This design was run with a modified .lib file in place of the original IHP SG13G2 PDK's. Gate delays, capacitances and power were changed (see the excerpt below), so these are not the results of the original IHP SG13G2. The PDK's .lef, .gds and wire RC files are unchanged.

### src/rtl/genius_pkg.sv
// Shared types and constants for the Genius sequence generator.
package genius_pkg;

  typedef enum logic [1:0] {
    IDLE  = 2'd0,
    FILL  = 2'd1,
    READY = 2'd2
  } state_t;

  typedef logic [1:0] entry_t;

  // Right-shifting Fibonacci form: bits 0,2,3,5 realise x^16+x^14+x^13+x^11+1.
  localparam logic [15:0] LFSR_TAPS   = 16'h002D;
  localparam int          MAX_SEQ_LEN = 16;

  function automatic logic [15:0] fix_seed(input logic [15:0] s);
    return (s == 16'h0000) ? 16'h0001 : s;
  endfunction

endpackage

### src/rtl/genius_lfsr16.sv
// Free-running 16-bit Fibonacci LFSR, loaded with seed under synchronous active-low reset.
module genius_lfsr16
  import genius_pkg::*;
(
  input  logic        clock,
  input  logic        reset,
  input  logic [15:0] seed,
  output logic [15:0] q
);

  logic [15:0] q_q;
  logic [15:0] q_d;

  always_comb begin
    q_d = {^(q_q & LFSR_TAPS), q_q[15:1]};
  end

  always_ff @(posedge clock) begin
    if (!reset) q_q <= seed;
    else        q_q <= q_d;
  end

  assign q = q_q;

endmodule

### src/rtl/genius_seq_gen.sv
// Fills a SEQ_LEN-entry colour sequence from an LFSR on each start rising edge, then serves reads.
// Define GENIUS_SEQ_NO_REPEAT_EN to bump an entry that would repeat its predecessor.
//
// state | meaning
// IDLE  | no sequence stored since reset
// FILL  | writing one entry per cycle, wr_ptr 0..SEQ_LEN-1
// READY | sequence complete and readable
module genius_seq_gen
  import genius_pkg::*;
#(
  parameter logic [15:0] LFSR_SEED = 16'hACE1,
  parameter int          SEQ_LEN   = 16
) (
  input  logic       clock,
  input  logic       reset,
  input  logic       start,
  input  logic [3:0] index,
  output logic [1:0] current_number,
  output logic       ready
);

  localparam logic [15:0] SEED_EFF = fix_seed(LFSR_SEED);
  localparam logic [3:0]  LAST_PTR = 4'(SEQ_LEN - 1);

  state_t      state_q, state_d;
  logic        start_q;
  logic        start_edge;
  logic [3:0]  wr_ptr_q, wr_ptr_d;
  logic        wr_en;
  entry_t      wr_data;
  entry_t      cur_q, cur_d;
  entry_t      mem_q [MAX_SEQ_LEN];
  logic [15:0] lfsr;
  logic        unused_lfsr;

  genius_lfsr16 u_lfsr (
    .clock (clock),
    .reset (reset),
    .seed  (SEED_EFF),
    .q     (lfsr)
  );

  assign unused_lfsr = ^lfsr[15:2];
  assign start_edge  = start & ~start_q;

  always_comb begin
    state_d  = state_q;
    wr_ptr_d = wr_ptr_q;
    wr_en    = 1'b0;
    case (state_q)
      IDLE: begin
        if (start_edge) begin
          state_d  = FILL;
          wr_ptr_d = 4'd0;
        end
      end
      FILL: begin
        wr_en = 1'b1;
        if (wr_ptr_q == LAST_PTR) begin
          state_d  = READY;
          wr_ptr_d = 4'd0;
        end else begin
          wr_ptr_d = wr_ptr_q + 4'd1;
        end
      end
      READY: begin
        if (start_edge) begin
          state_d  = FILL;
          wr_ptr_d = 4'd0;
        end
      end
      default: state_d = IDLE;
    endcase
  end

  always_comb begin
    wr_data = lfsr[1:0];
`ifdef GENIUS_SEQ_NO_REPEAT_EN
    if ((wr_ptr_q != 4'd0) && (lfsr[1:0] == mem_q[wr_ptr_q - 4'd1])) begin
      wr_data = lfsr[1:0] + 2'd1;
    end
`endif
  end

  // A start edge in READY blanks the read port in the same edge that drops ready.
  always_comb begin
    cur_d = 2'b00;
    if ((state_q == READY) && !start_edge && (int'(index) < SEQ_LEN)) begin
      cur_d = mem_q[index];
    end
  end

  always_ff @(posedge clock) begin
    if (!reset) begin
      state_q  <= IDLE;
      start_q  <= 1'b1;
      wr_ptr_q <= 4'd0;
      cur_q    <= 2'b00;
    end else begin
      state_q  <= state_d;
      start_q  <= start;
      wr_ptr_q <= wr_ptr_d;
      cur_q    <= cur_d;
    end
  end

  always_ff @(posedge clock) begin
    if (wr_en) mem_q[wr_ptr_q] <= wr_data;
  end

  assign current_number = cur_q;
  assign ready          = (state_q == READY);

endmodule

### config.mk
export PLATFORM = ihp-sg13g2
export DESIGN_NAME = genius_seq_gen
export DESIGN_NICKNAME = d
export VERILOG_FILES = /design/src/rtl/genius_pkg.sv /design/src/rtl/genius_lfsr16.sv /design/src/rtl/genius_seq_gen.sv
export SDC_FILE = /design/constraint.sdc
export NUM_CORES = 1
export LEC_CHECK = 0
export BUFFER_PORTS_ARGS = -buffer_cell sg13g2_buf_2
export CORE_AREA = 18 18 142 145
export CTS_CLUSTER_SIZE = 5
export DETAILED_ROUTE_END_ITERATION = 8
export DIE_AREA = 0 0 160 163
export LIB_FILES = /design/modified/sg13g2_stdcell_typ_1p20V_25C.lib
export PLACE_DENSITY = 0.49
export RECOVER_POWER = 25
export SETUP_SLACK_MARGIN = 0.1
export SLEW_MARGIN = 40
export SYNTH_ARGS = -nofsm -noshare
export SYNTH_HDL_FRONTEND = slang
export SYNTH_SLANG_ARGS = --single-unit
### constraint.sdc
create_clock -name clock -period 2.2 [get_ports clock]
set_input_delay 0.44 -clock clock [delete_from_list [all_inputs] [get_ports clock]]
set_output_delay 0.44 -clock clock [all_outputs]
set_load 0.005 [all_outputs]
### ihp-sg13g2_excerpts/config.mk
# Some lines of ihp-sg13g2/config.mk
# The design's config.mk overrides what is set with ?=.
export DONT_USE_CELLS += \
sg13g2_lgcp_1 \
sg13g2_sighold \
sg13g2_slgcp_1 \
sg13g2_dfrbp_2
export IO_PLACER_V ?= Metal2
export IO_PLACER_H ?= Metal3
export MIN_ROUTING_LAYER    ?= Metal2
export MAX_ROUTING_LAYER    ?= Metal5
### ihp-sg13g2_excerpts/tech.lef
# Some lines of ihp-sg13g2/lef/sg13g2_tech.lef
LAYER Metal1
  TYPE ROUTING ;
  DIRECTION HORIZONTAL ;
  PITCH 0.42 ;
  WIDTH 0.16 ;
END Metal1
LAYER Metal2
  TYPE ROUTING ;
  DIRECTION VERTICAL ;
  PITCH 0.48 ;
  WIDTH 0.20 ;
END Metal2
LAYER Metal3
  TYPE ROUTING ;
  DIRECTION HORIZONTAL ;
  PITCH 0.42 ;
  WIDTH 0.20 ;
END Metal3
LAYER Metal4
  TYPE ROUTING ;
  DIRECTION VERTICAL ;
  PITCH 0.48 ;
  WIDTH 0.20 ;
END Metal4
LAYER Metal5
  TYPE ROUTING ;
  DIRECTION HORIZONTAL ;
  PITCH 0.42 ;
  WIDTH 0.20 ;
END Metal5
# Some lines of ihp-sg13g2/lef/sg13g2_stdcell.lef
SITE CoreSite
  CLASS CORE ;
  SIZE 0.48 BY 3.78 ;
END CoreSite
### ihp-sg13g2_excerpts/setRC.tcl
# Some lines of ihp-sg13g2/setRC.tcl
# Resistance in kohm and capacitance in pF, per um of wire. Final timing uses extracted values instead.
set_layer_rc -layer Metal2 -resistance 2.53519E-03 -capacitance 1.69121E-04
set_layer_rc -layer Metal3 -resistance 1.54329E-03 -capacitance 1.82832E-04
set_layer_rc -layer Metal4 -resistance 6.31424E-04 -capacitance 1.66454E-04
set_layer_rc -layer Metal5 -resistance 6.84051E-04 -capacitance 8.57431E-05
set_wire_rc -signal -resistance 2.07259E-03 -capacitance 1.73072E-04
set_wire_rc -clock -resistance 2.48603E-03 -capacitance 1.44812E-04
### ihp-sg13g2_excerpts/modified/cells.lib
/* Modified .lib (not the original IHP SG13G2 values) */
/* An excerpt, not the whole library; the values are the modified ones that the flow read. Cells:
   for some kinds of gate, the type with the most instances after synthesis. It also covers part of
   the worst setup path after layout. Some of that path's arcs have their delay table, with only the
   index points near the path's slews and loads. Further tables are examples, with their first few
   index points only. Other cells, attributes and tables are omitted. */
/* /design/modified/sg13g2_stdcell_typ_1p20V_25C.lib (modified) */
library (sg13g2_stdcell_typ_1p20V_25C) {
  delay_model : table_lookup;
  capacitive_load_unit (1,pf);
  leakage_power_unit : "1pW";
  time_unit : "1ns";
  voltage_unit : "1V";
  input_threshold_pct_fall : 50;
  input_threshold_pct_rise : 50;
  nom_voltage : 1.2;
  output_threshold_pct_fall : 50;
  output_threshold_pct_rise : 50;
  slew_lower_threshold_pct_fall : 20;
  slew_lower_threshold_pct_rise : 20;
  slew_upper_threshold_pct_fall : 80;
  slew_upper_threshold_pct_rise : 80;
  power_lut_template (POWER_7x7ds1) {
    variable_1 : input_transition_time;
    variable_2 : total_output_net_capacitance;
  }
  lu_table_template (TIMING_DELAY_7x7ds1) {
    variable_1 : input_net_transition;
    variable_2 : total_output_net_capacitance;
  }
  power_lut_template (passive_POWER_7x1ds1) {
    variable_1 : input_transition_time;
  }
  cell (sg13g2_a21oi_1) {
    area : 9.072;
    cell_leakage_power : 222.085;
    pin (Y) {
      direction : "output";
      function : "!((A1*A2)+B1)";
      timing () {
        related_pin : "A1";
        timing_sense : negative_unate;
        timing_type : combinational;
        cell_rise (TIMING_DELAY_7x7ds1) {
          index_1 ("0.0186, 0.0966");
          index_2 ("0.001, 0.0234, 0.039");
          values ( \
            "0.0581686, 0.221592, 0.333233", \
            "0.0900833, 0.261841, 0.374008" \
          );
        }
      }
    }
    pin (A1) {
      direction : "input";
      capacitance : 0.00434004;
    }
    pin (A2) {
      direction : "input";
      capacitance : 0.00439127;
    }
    pin (B1) {
      direction : "input";
      capacitance : 0.00414474;
    }
  }
  cell (sg13g2_and2_1) {
    area : 9.072;
    cell_leakage_power : 169.26;
    pin (X) {
      direction : "output";
      function : "(A*B)";
      timing () {
        related_pin : "A";
        timing_sense : positive_unate;
        timing_type : combinational;
        cell_rise (TIMING_DELAY_7x7ds1) {
          index_1 ("0.0186, 0.0966");
          index_2 ("0.001, 0.0234, 0.039");
          values ( \
            "0.108065, 0.220184, 0.29142", \
            "0.160534, 0.274239, 0.345351" \
          );
        }
      }
    }
    pin (A) {
      direction : "input";
      capacitance : 0.0029748;
    }
    pin (B) {
      direction : "input";
      capacitance : 0.00296726;
    }
  }
  cell (sg13g2_buf_1) {
    area : 7.2576;
    cell_leakage_power : 189.745;
    pin (X) {
      direction : "output";
      function : "A";
    }
    pin (A) {
      direction : "input";
      capacitance : 0.00276134;
    }
  }
  cell (sg13g2_buf_2) {
    area : 9.072;
    pin (X) {
      direction : "output";
      function : "A";
      timing () {
        related_pin : "A";
        timing_sense : positive_unate;
        timing_type : combinational;
        cell_rise (TIMING_DELAY_7x7ds1) {
          index_1 ("0.0966, 0.174, 0.3294");
          index_2 ("0.001, 0.0468");
          values ( \
            "0.140263, 0.247085", \
            "0.1766, 0.285643", \
            "0.229188, 0.344576" \
          );
        }
      }
    }
    pin (A) {
      direction : "input";
      capacitance : 0.0031955;
    }
  }
  cell (sg13g2_dfrbpq_1) {
    area : 48.9888;
    cell_leakage_power : 653.46;
    pin (Q) {
      direction : "output";
      function : "IQ";
      timing () {
        related_pin : "CLK";
        timing_sense : non_unate;
        timing_type : rising_edge;
        cell_rise (TIMING_DELAY_7x7ds1) {
          index_1 ("0.0186, 0.0966");
          index_2 ("0.001, 0.0234");
          values ( \
            "0.214147, 0.303532", \
            "0.26562, 0.355792" \
          );
        }
      }
    }
    pin (CLK) {
      direction : "input";
      capacitance : 0.00274198;
      internal_power () {
        rise_power (passive_POWER_7x1ds1) {
          index_1 ("0.0186, 0.0966, 0.174");
          values ( \
            "0.0132562, 0.0127926, 0.0128243" \
          );
        }
      }
    }
    pin (D) {
      direction : "input";
      capacitance : 0.00140542;
    }
    pin (RESET_B) {
      direction : "input";
      capacitance : 0.00503579;
    }
    ff (IQ,IQN) {
      clear : "RESET_B'";
      clocked_on : "CLK";
      next_state : "D";
    }
  }
  cell (sg13g2_inv_1) {
    area : 5.4432;
    cell_leakage_power : 90.0946;
    pin (Y) {
      direction : "output";
      function : "!(A)";
      timing () {
        related_pin : "A";
        timing_sense : negative_unate;
        timing_type : combinational;
        cell_rise (TIMING_DELAY_7x7ds1) {
          index_1 ("0.0186, 0.0966");
          index_2 ("0.001, 0.0234");
          values ( \
            "0.0281736, 0.116309", \
            "0.0545718, 0.174509" \
          );
        }
      }
    }
    pin (A) {
      direction : "input";
      capacitance : 0.00346961;
    }
  }
  cell (sg13g2_mux2_1) {
    area : 18.144;
    cell_leakage_power : 455.727;
    pin (X) {
      direction : "output";
      function : "(!S*A0)+(S*A1)";
      timing () {
        related_pin : "A0";
        timing_sense : positive_unate;
        timing_type : combinational;
        cell_rise (TIMING_DELAY_7x7ds1) {
          index_1 ("0.0186, 0.0966");
          index_2 ("0.001, 0.0234, 0.039");
          values ( \
            "0.101869, 0.192928, 0.250164", \
            "0.147661, 0.239148, 0.296509" \
          );
        }
      }
      internal_power () {
        related_pin : "S";
        rise_power (POWER_7x7ds1) {
          index_1 ("0.0186, 0.0966, 0.174");
          index_2 ("0.001, 0.0234, 0.039");
          values ( \
            "0.0138875, 0.0144698, 0.0145119", \
            "0.0137477, 0.0143005, 0.0143898", \
            "0.0137, 0.0141444, 0.0142387" \
          );
        }
      }
    }
    pin (A0) {
      direction : "input";
      capacitance : 0.00339227;
    }
    pin (A1) {
      direction : "input";
      capacitance : 0.00351922;
    }
    pin (S) {
      direction : "input";
      capacitance : 0.00616138;
    }
  }
  cell (sg13g2_nand2b_1) {
    area : 9.072;
    cell_leakage_power : 329.262;
    pin (Y) {
      direction : "output";
      function : "!(!A_N*B)";
      timing () {
        related_pin : "A_N";
        timing_sense : positive_unate;
        timing_type : combinational;
        cell_rise (TIMING_DELAY_7x7ds1) {
          index_1 ("0.0186, 0.0966");
          index_2 ("0.001, 0.0234");
          values ( \
            "0.0593825, 0.134022", \
            "0.0974029, 0.172693" \
          );
        }
      }
      internal_power () {
        related_pin : "B";
        rise_power (POWER_7x7ds1) {
          index_1 ("0.0186, 0.0966, 0.174");
          index_2 ("0.001, 0.0234");
          values ( \
            "0.0031371, 0.00337222", \
            "0.00291496, 0.00316967", \
            "0.00311517, 0.00307703" \
          );
        }
      }
    }
    pin (A_N) {
      direction : "input";
      capacitance : 0.00311663;
    }
    pin (B) {
      direction : "input";
      capacitance : 0.00420526;
    }
  }
  cell (sg13g2_nor2_1) {
    area : 7.2576;
    cell_leakage_power : 130.19;
    pin (Y) {
      direction : "output";
      function : "!(A+B)";
    }
    pin (A) {
      direction : "input";
      capacitance : 0.00419614;
    }
    pin (B) {
      direction : "input";
      capacitance : 0.0040283;
    }
  }
  cell (sg13g2_nor2b_1) {
    area : 9.072;
    pin (Y) {
      direction : "output";
      function : "!(A+!B_N)";
      timing () {
        related_pin : "B_N";
        timing_sense : positive_unate;
        timing_type : combinational;
        cell_rise (TIMING_DELAY_7x7ds1) {
          index_1 ("0.0966, 0.174");
          index_2 ("0.001, 0.0234");
          values ( \
            "0.115972, 0.260684", \
            "0.139688, 0.284599" \
          );
        }
      }
    }
    pin (A) {
      direction : "input";
      capacitance : 0.0040344;
    }
    pin (B_N) {
      direction : "input";
      capacitance : 0.00312698;
    }
  }
  cell (sg13g2_o21ai_1) {
    area : 9.072;
    cell_leakage_power : 241.882;
    pin (Y) {
      direction : "output";
      function : "!((A1+A2)*B1)";
      timing () {
        related_pin : "A1";
        timing_sense : negative_unate;
        timing_type : combinational;
        cell_rise (TIMING_DELAY_7x7ds1) {
          index_1 ("0.0186, 0.0966");
          index_2 ("0.001, 0.0234, 0.039");
          values ( \
            "0.110957, 0.371221, 0.549433", \
            "0.158278, 0.425013, 0.603696" \
          );
        }
      }
    }
    pin (A1) {
      direction : "input";
      capacitance : 0.00418072;
    }
    pin (A2) {
      direction : "input";
      capacitance : 0.00414234;
    }
    pin (B1) {
      direction : "input";
      capacitance : 0.00397994;
    }
  }
  cell (sg13g2_or2_1) {
    area : 9.072;
    cell_leakage_power : 229.79;
    pin (X) {
      direction : "output";
      function : "(A+B)";
      timing () {
        related_pin : "A";
        timing_sense : positive_unate;
        timing_type : combinational;
        cell_rise (TIMING_DELAY_7x7ds1) {
          index_1 ("0.0186, 0.0966, 0.174");
          index_2 ("0.001, 0.0234, 0.039");
          values ( \
            "0.103151, 0.223884, 0.303366", \
            "0.171161, 0.292851, 0.372431", \
            "0.21502, 0.338301, 0.417805" \
          );
        }
      }
    }
    pin (A) {
      direction : "input";
      capacitance : 0.00291312;
    }
    pin (B) {
      direction : "input";
      capacitance : 0.0027106;
    }
  }
  cell (sg13g2_tiehi) {
    area : 7.2576;
    cell_leakage_power : 160.262;
    pin (L_HI) {
      direction : "output";
      function : "1";
    }
  }
  cell (sg13g2_xnor2_1) {
    area : 14.5152;
    cell_leakage_power : 461.598;
    pin (Y) {
      direction : "output";
      function : "!(A^B)";
      timing () {
        related_pin : "A";
        timing_sense : non_unate;
        timing_type : combinational;
        cell_rise (TIMING_DELAY_7x7ds1) {
          index_1 ("0.0186, 0.0966, 0.174");
          index_2 ("0.001, 0.0234, 0.039");
          values ( \
            "0.0652753, 0.223698, 0.331616", \
            "0.0983254, 0.2623, 0.370655", \
            "0.118857, 0.29564, 0.404932" \
          );
        }
      }
    }
    pin (A) {
      direction : "input";
      capacitance : 0.00668993;
    }
    pin (B) {
      direction : "input";
      capacitance : 0.00605509;
    }
  }
}
The following results are with the modified .lib, not the original.
# Cells and area after synthesis, for the excerpt's cell types
# synth_cell_usage
cell,n,area_um2
dfrbpq_1,57,2792.4
mux2_1,36,653.2
nand2b_1,13,117.9
nor2_1,12,87.1
and2_1,8,72.6
buf_1,7,50.8
a21oi_1,4,36.3
nor2b_1,3,27.2
or2_1,3,27.2
xnor2_1,2,29.0
buf_2,2,18.1
inv_1,2,10.9
o21ai_1,1,9.1
tiehi,1,7.3
types not in the excerpt (12),35,586.1
all cells,186,4525.1

# Worst setup path after layout, arc by arc
# Extracted parasitics: loads include the wires, and delays are computed at the effective capacitance, not at the whole load.
# layout_launch
path_kind,reg-to-output
launch_clk_at_ns,0.5652
# layout_arcs
cell,arc,edges,wire_delay_in_ns,in_slew_ns,fanout,output_load_pF,arc_delay_ns,out_arrival_ns
dfrbpq_1,CLK -> Q,rise -> rise,0.0000,0.0560,3,0.0169,0.3026,0.8677
nor2b_1,B_N -> Y,rise -> rise,0.0001,0.1050,2,0.0109,0.1825,1.0503
buf_2,A -> X,rise -> rise,0.0001,0.1234,1,0.0098,0.1734,1.2238
# layout_capture
arrival_ns,1.2240
required_ns,1.7600
path_slack_ns,0.5360

The following results are with the modified .lib, not the original.
==> report_table.html <==
<table>
<tr><th>Metric</th><th>Value</th></tr>
<tr><th colspan="2">Status</th></tr>
<tr><td>Run status</td><td>finished, violations left</td></tr>
<tr><td>Violations in the final reports</td><td>fanout limit</td></tr>
<tr><th colspan="2">CTS</th></tr>
<tr><td>Max Root-Sink Buffers</td><td>2</td></tr>
<tr><td>Clock sink count</td><td>57</td></tr>
<tr><td>Clock tree from TritonCTS</td><td>built</td></tr>
<tr><td>H-tree depth</td><td>4</td></tr>
<tr><td>Source-to-sink clock delay at the later pin of the worst-skew pair</td><td>0.57 ns</td></tr>
<tr><td>Cell at the root of the clock tree</td><td>buf_4</td></tr>
<tr><td>Setup Fix Bufs, Post-CTS</td><td>0</td></tr>
<tr><td>Number of hold buffers added after CTS</td><td>0</td></tr>
<tr><td>TritonCTS buffer count</td><td>17</td></tr>
<tr><td>Total of cells resized after clock tree synthesis</td><td>0</td></tr>
<tr><td>Clock input transition at the sequential cells of the worst setup and hold paths</td><td>0.06 ns</td></tr>
<tr><th colspan="2">Route</th></tr>
<tr><td>Total wire length</td><td>6.33 mm</td></tr>
<tr><td>Vias</td><td>1416</td></tr>
<tr><td>Average detailed-routed wire length per instance</td><td>23.3 µm</td></tr>
<tr><td>Post-detailed-route count of antenna-violating nets</td><td>0</td></tr>
<tr><td>Drt first-iter violations</td><td>60</td></tr>
<tr><td>Number of search-and-repair iterations in the first detailed-routing pass</td><td>2</td></tr>
<tr><td>Number of design rule violations left after detail routing</td><td>0</td></tr>
<tr><td>Avg Vias per Cell</td><td>5.21</td></tr>
<tr><th colspan="2">Critical path</th></tr>
<tr><td>CP top delay family</td><td>flip-flops</td></tr>
<tr><td>Crit path required time</td><td>1.76 ns</td></tr>
<tr><td>Cell count of the worst reg-to-reg path</td><td>4</td></tr>
<tr><td>Series of cell instances along the critical path</td><td>nor2b_1 &gt; buf_2</td></tr>
<tr><td>Number of buffer and inverter stages on the critical path</td><td>1</td></tr>
<tr><td>Slowest stage delay, CP</td><td>0.30 ns</td></tr>
<tr><td>Number of gates on the worst path with buffers counted</td><td>2</td></tr>
<tr><td>Crit path max fanout</td><td>3</td></tr>
<tr><td>Category of the critical setup timing path</td><td>register to output pin</td></tr>
<tr><td>Startpoint type of the worst setup path</td><td>register</td></tr>
<tr><td>Worst path arrival time</td><td>1.22 ns</td></tr>
<tr><td>Critical Path Sink Type</td><td>output pin</td></tr>
<tr><td>Critical Path Slowest Stage Cell</td><td>dfrbpq_1</td></tr>
<tr><th colspan="2">Synthesis</th></tr>
<tr><td>Syn Area/Cell</td><td>24.3 µm²</td></tr>
<tr><td>Number of distinct library cell variants in the gate-level netlist after synthesis</td><td>26</td></tr>
<tr><td>Seq cells post-synth</td><td>57</td></tr>
<tr><td>Combined area of all synthesized cells</td><td>4530 µm²</td></tr>
<tr><td>Count of synthesis-stage warnings from yosys</td><td>1</td></tr>
<tr><td>Post-synthesis instance total</td><td>186</td></tr>
<tr><td>Portion of the post-synthesis area used by sequential elements</td><td>0.617</td></tr>
<tr><th colspan="2">Floorplanning</th></tr>
<tr><td>I/O pin count</td><td>10</td></tr>
<tr><td>Core area</td><td>15400 µm²</td></tr>
<tr><td>Initial cell density of the core</td><td>0.294</td></tr>
<tr><td>Die Ht</td><td>163 µm</td></tr>
<tr><td>Total Die Area</td><td>26100 µm²</td></tr>
<tr><td>Core Rows</td><td>33</td></tr>
<tr><td>Number of tap cells inserted</td><td>0</td></tr>
<tr><td>X dimension of the die</td><td>160 µm</td></tr>
<tr><th colspan="2">Power and ir drop</th></tr>
<tr><td>Power per cell area</td><td>561 nW/µm²</td></tr>
<tr><td>Pint</td><td>0.00265 W</td></tr>
<tr><td>Final Total Pwr</td><td>0.00304 W</td></tr>
<tr><td>IR drop worst, VDD</td><td>9.77 mV</td></tr>
<tr><td>Gate power share</td><td>0.035</td></tr>
<tr><td>Leakage</td><td>1720 nW</td></tr>
<tr><td>Fraction of power spent switching nets</td><td>0.126</td></tr>
<tr><td>Clock network fraction of design power</td><td>0.398</td></tr>
<tr><td>Power spent charging and discharging nets</td><td>0.000382 W</td></tr>
<tr><td>Share of total power in sequential cells</td><td>0.567</td></tr>
<tr><th colspan="2">Layout</th></tr>
<tr><td>Final nets</td><td>274</td></tr>
<tr><td>Count of antenna diodes in the layout</td><td>0</td></tr>
<tr><td>Share of layout cells above drive strength 1</td><td>0.0993</td></tr>
<tr><td>Post-route cell area</td><td>5410 µm²</td></tr>
<tr><td>Final Core Density</td><td>0.352</td></tr>
<tr><td>Area growth from synthesis to layout</td><td>19.6%</td></tr>
<tr><td>Most used cells in the layout excluding fill and tap cells</td><td>57 x dfrbpq_1, 57 x tiehi, 36 x mux2_1</td></tr>
<tr><th colspan="2">STA</th></tr>
<tr><td>Worst-margin pin slew</td><td>0.360 ns</td></tr>
<tr><td>Number of max-fanout violations in the final report</td><td>1</td></tr>
<tr><td>Fin crit period</td><td>1.66 ns</td></tr>
<tr><td>Achievable frequency</td><td>601 MHz</td></tr>
<tr><td>Setup TNS</td><td>0 ns</td></tr>
<tr><td>Endpoints failing hold</td><td>0</td></tr>
<tr><td>Max Transition Viols Final</td><td>0</td></tr>
<tr><td>Hold Worst Slack</td><td>0.107 ns</td></tr>
<tr><td>Worst max-slew margin expressed relative to the limit</td><td>0.857</td></tr>
<tr><td>Fin crit share</td><td>0.756</td></tr>
<tr><td>Unrepaired setup endpoints after global routing</td><td>no</td></tr>
<tr><td>Worst clock skew</td><td>0.00696 ns</td></tr>
<tr><td>Setup Viol. Count Final</td><td>0</td></tr>
<tr><th colspan="2">Worst hold path</th></tr>
<tr><td>Type of the tightest min-delay check</td><td>input port to register</td></tr>
<tr><td>WHS Path Cells</td><td>2</td></tr>
<tr><th colspan="2">Placement</th></tr>
<tr><td>Quantity of I/O buffers inserted on ports</td><td>9</td></tr>
<tr><td>Routability Congestion</td><td>0.463</td></tr>
<tr><td>Final HPWL DP</td><td>4.68 mm</td></tr>
<tr><td>Post-placement cell area</td><td>4970 µm²</td></tr>
<tr><th colspan="2">GRT</th></tr>
<tr><td>Total GRT Usage</td><td>0.0374</td></tr>
<tr><td>Initial antenna violation count</td><td>0</td></tr>
<tr><td>Wire length of the first global-routing pass</td><td>10.4 mm</td></tr>
<tr><td>Global-route congestion overflow total</td><td>0</td></tr>
<tr><td>Largest net degree at the start of global routing</td><td>17</td></tr>
<tr><td>Via count of the first global-routing pass</td><td>1603</td></tr>
<tr><th colspan="2">Flow run</th></tr>
<tr><td>Max-capacitance violation count</td><td>0</td></tr>
</table>
==> Yosys cell counts, drive strengths merged <==
master	count	share of area
a21oi	4	0.0080
a221oi	1	0.0032
and2	8	0.016
and3	1	0.0028
buf	10	0.020
dfrbpq	57	0.62
inv	2	0.0024
mux2	36	0.14
mux4	8	0.067
nand2	7	0.011
nand2b	13	0.026
nand3	3	0.0060
nand3b	2	0.0056
nand4	1	0.0024
nor2	12	0.019
nor2b	4	0.0088
nor3	7	0.014
o21ai	1	0.0020
or2	4	0.0084
tiehi	1	0.0016
xnor2	2	0.0064
xor2	2	0.0064
==> flip-flops by register name, summed over array words and instances, names as in the netlist <==
register / cells
state_q: 2
u_lfsr.q: 16
wr_ptr_q: 4
current_number: 2
mem_q: 32
start_q: 1
==> layout make-up <==
class                   count  area (µm²)
repair buffers             16         131
inverters                   2        10.9
tie cells                  57         414
flip-flops and latches     57        2790
multi-input cells         116        1620
clock buffers              24         443
fillers                   981        9980
==> kinds of logic (layout without fill, tap and decap cells) <==
family | Yosys count | count (layout) | share of synthesized area
AND/OR/NAND/NOR | 62 | 62 | 0.121
AO/OA/AOI/OAI | 6 | 6 | 0.0132
flip-flops | 57 | 57 | 0.617
buffers and inverters | 12 | 42 | 0.0229
other | 1 | 57 | 0.00160
XOR/XNOR | 4 | 4 | 0.0128
multiplexers | 44 | 44 | 0.212
==> final timing paths <==
path | from | endpoint | slack [ns]
worst max-delay path | state_q[1] | ready | 0.54
worst min-delay path | start | start_q | 0.11
worst max register to register | wr_ptr_q[1] | mem_q[2][1] | 0.58
worst min register to register | u_lfsr.q[6] | u_lfsr.q[5] | 0.37
==> power groups by stage <==
stage / clock network (W) / registers, W / logic [W]
after floorplan: 0 / 0.00174 / 0.0000926
final: 0.00121 / 0.00172 / 0.000106
after CTS: 0.00124 / 0.00172 / 0.000106
after detailed placement: 0 / 0.00175 / 0.000106
after global routing: 0.00130 / 0.00172 / 0.000116
after global placement: 0 / 0.00175 / 0.000105
==> metrics by stage <==
stage	worst slack, ns	std cells
3_3_place_gp	0.574	248
5_1_grt	0.431	272
4_1_cts	0.504	272
3_5_place_dp	0.583	248
6_report	0.536	272
2_1_floorplan	0.744	242
==> layer usage <==
| layer | routed length [µm] | global-route usage | vias to the layer above | part of all wire |
|---|---|---|---|---|
| Metal5 | 0 | 0 | - | 0 |
| Metal4 | 0 | 0 | 0 | 0 |
| Metal3 | 3060 | 0.0659 | 0 | 0.48 |
| Metal2 | 3260 | 0.0861 | 610 | 0.52 |
| Metal1 | - | - | 806 | - |
No activity file was read; power rests on OpenSTA's default activity.
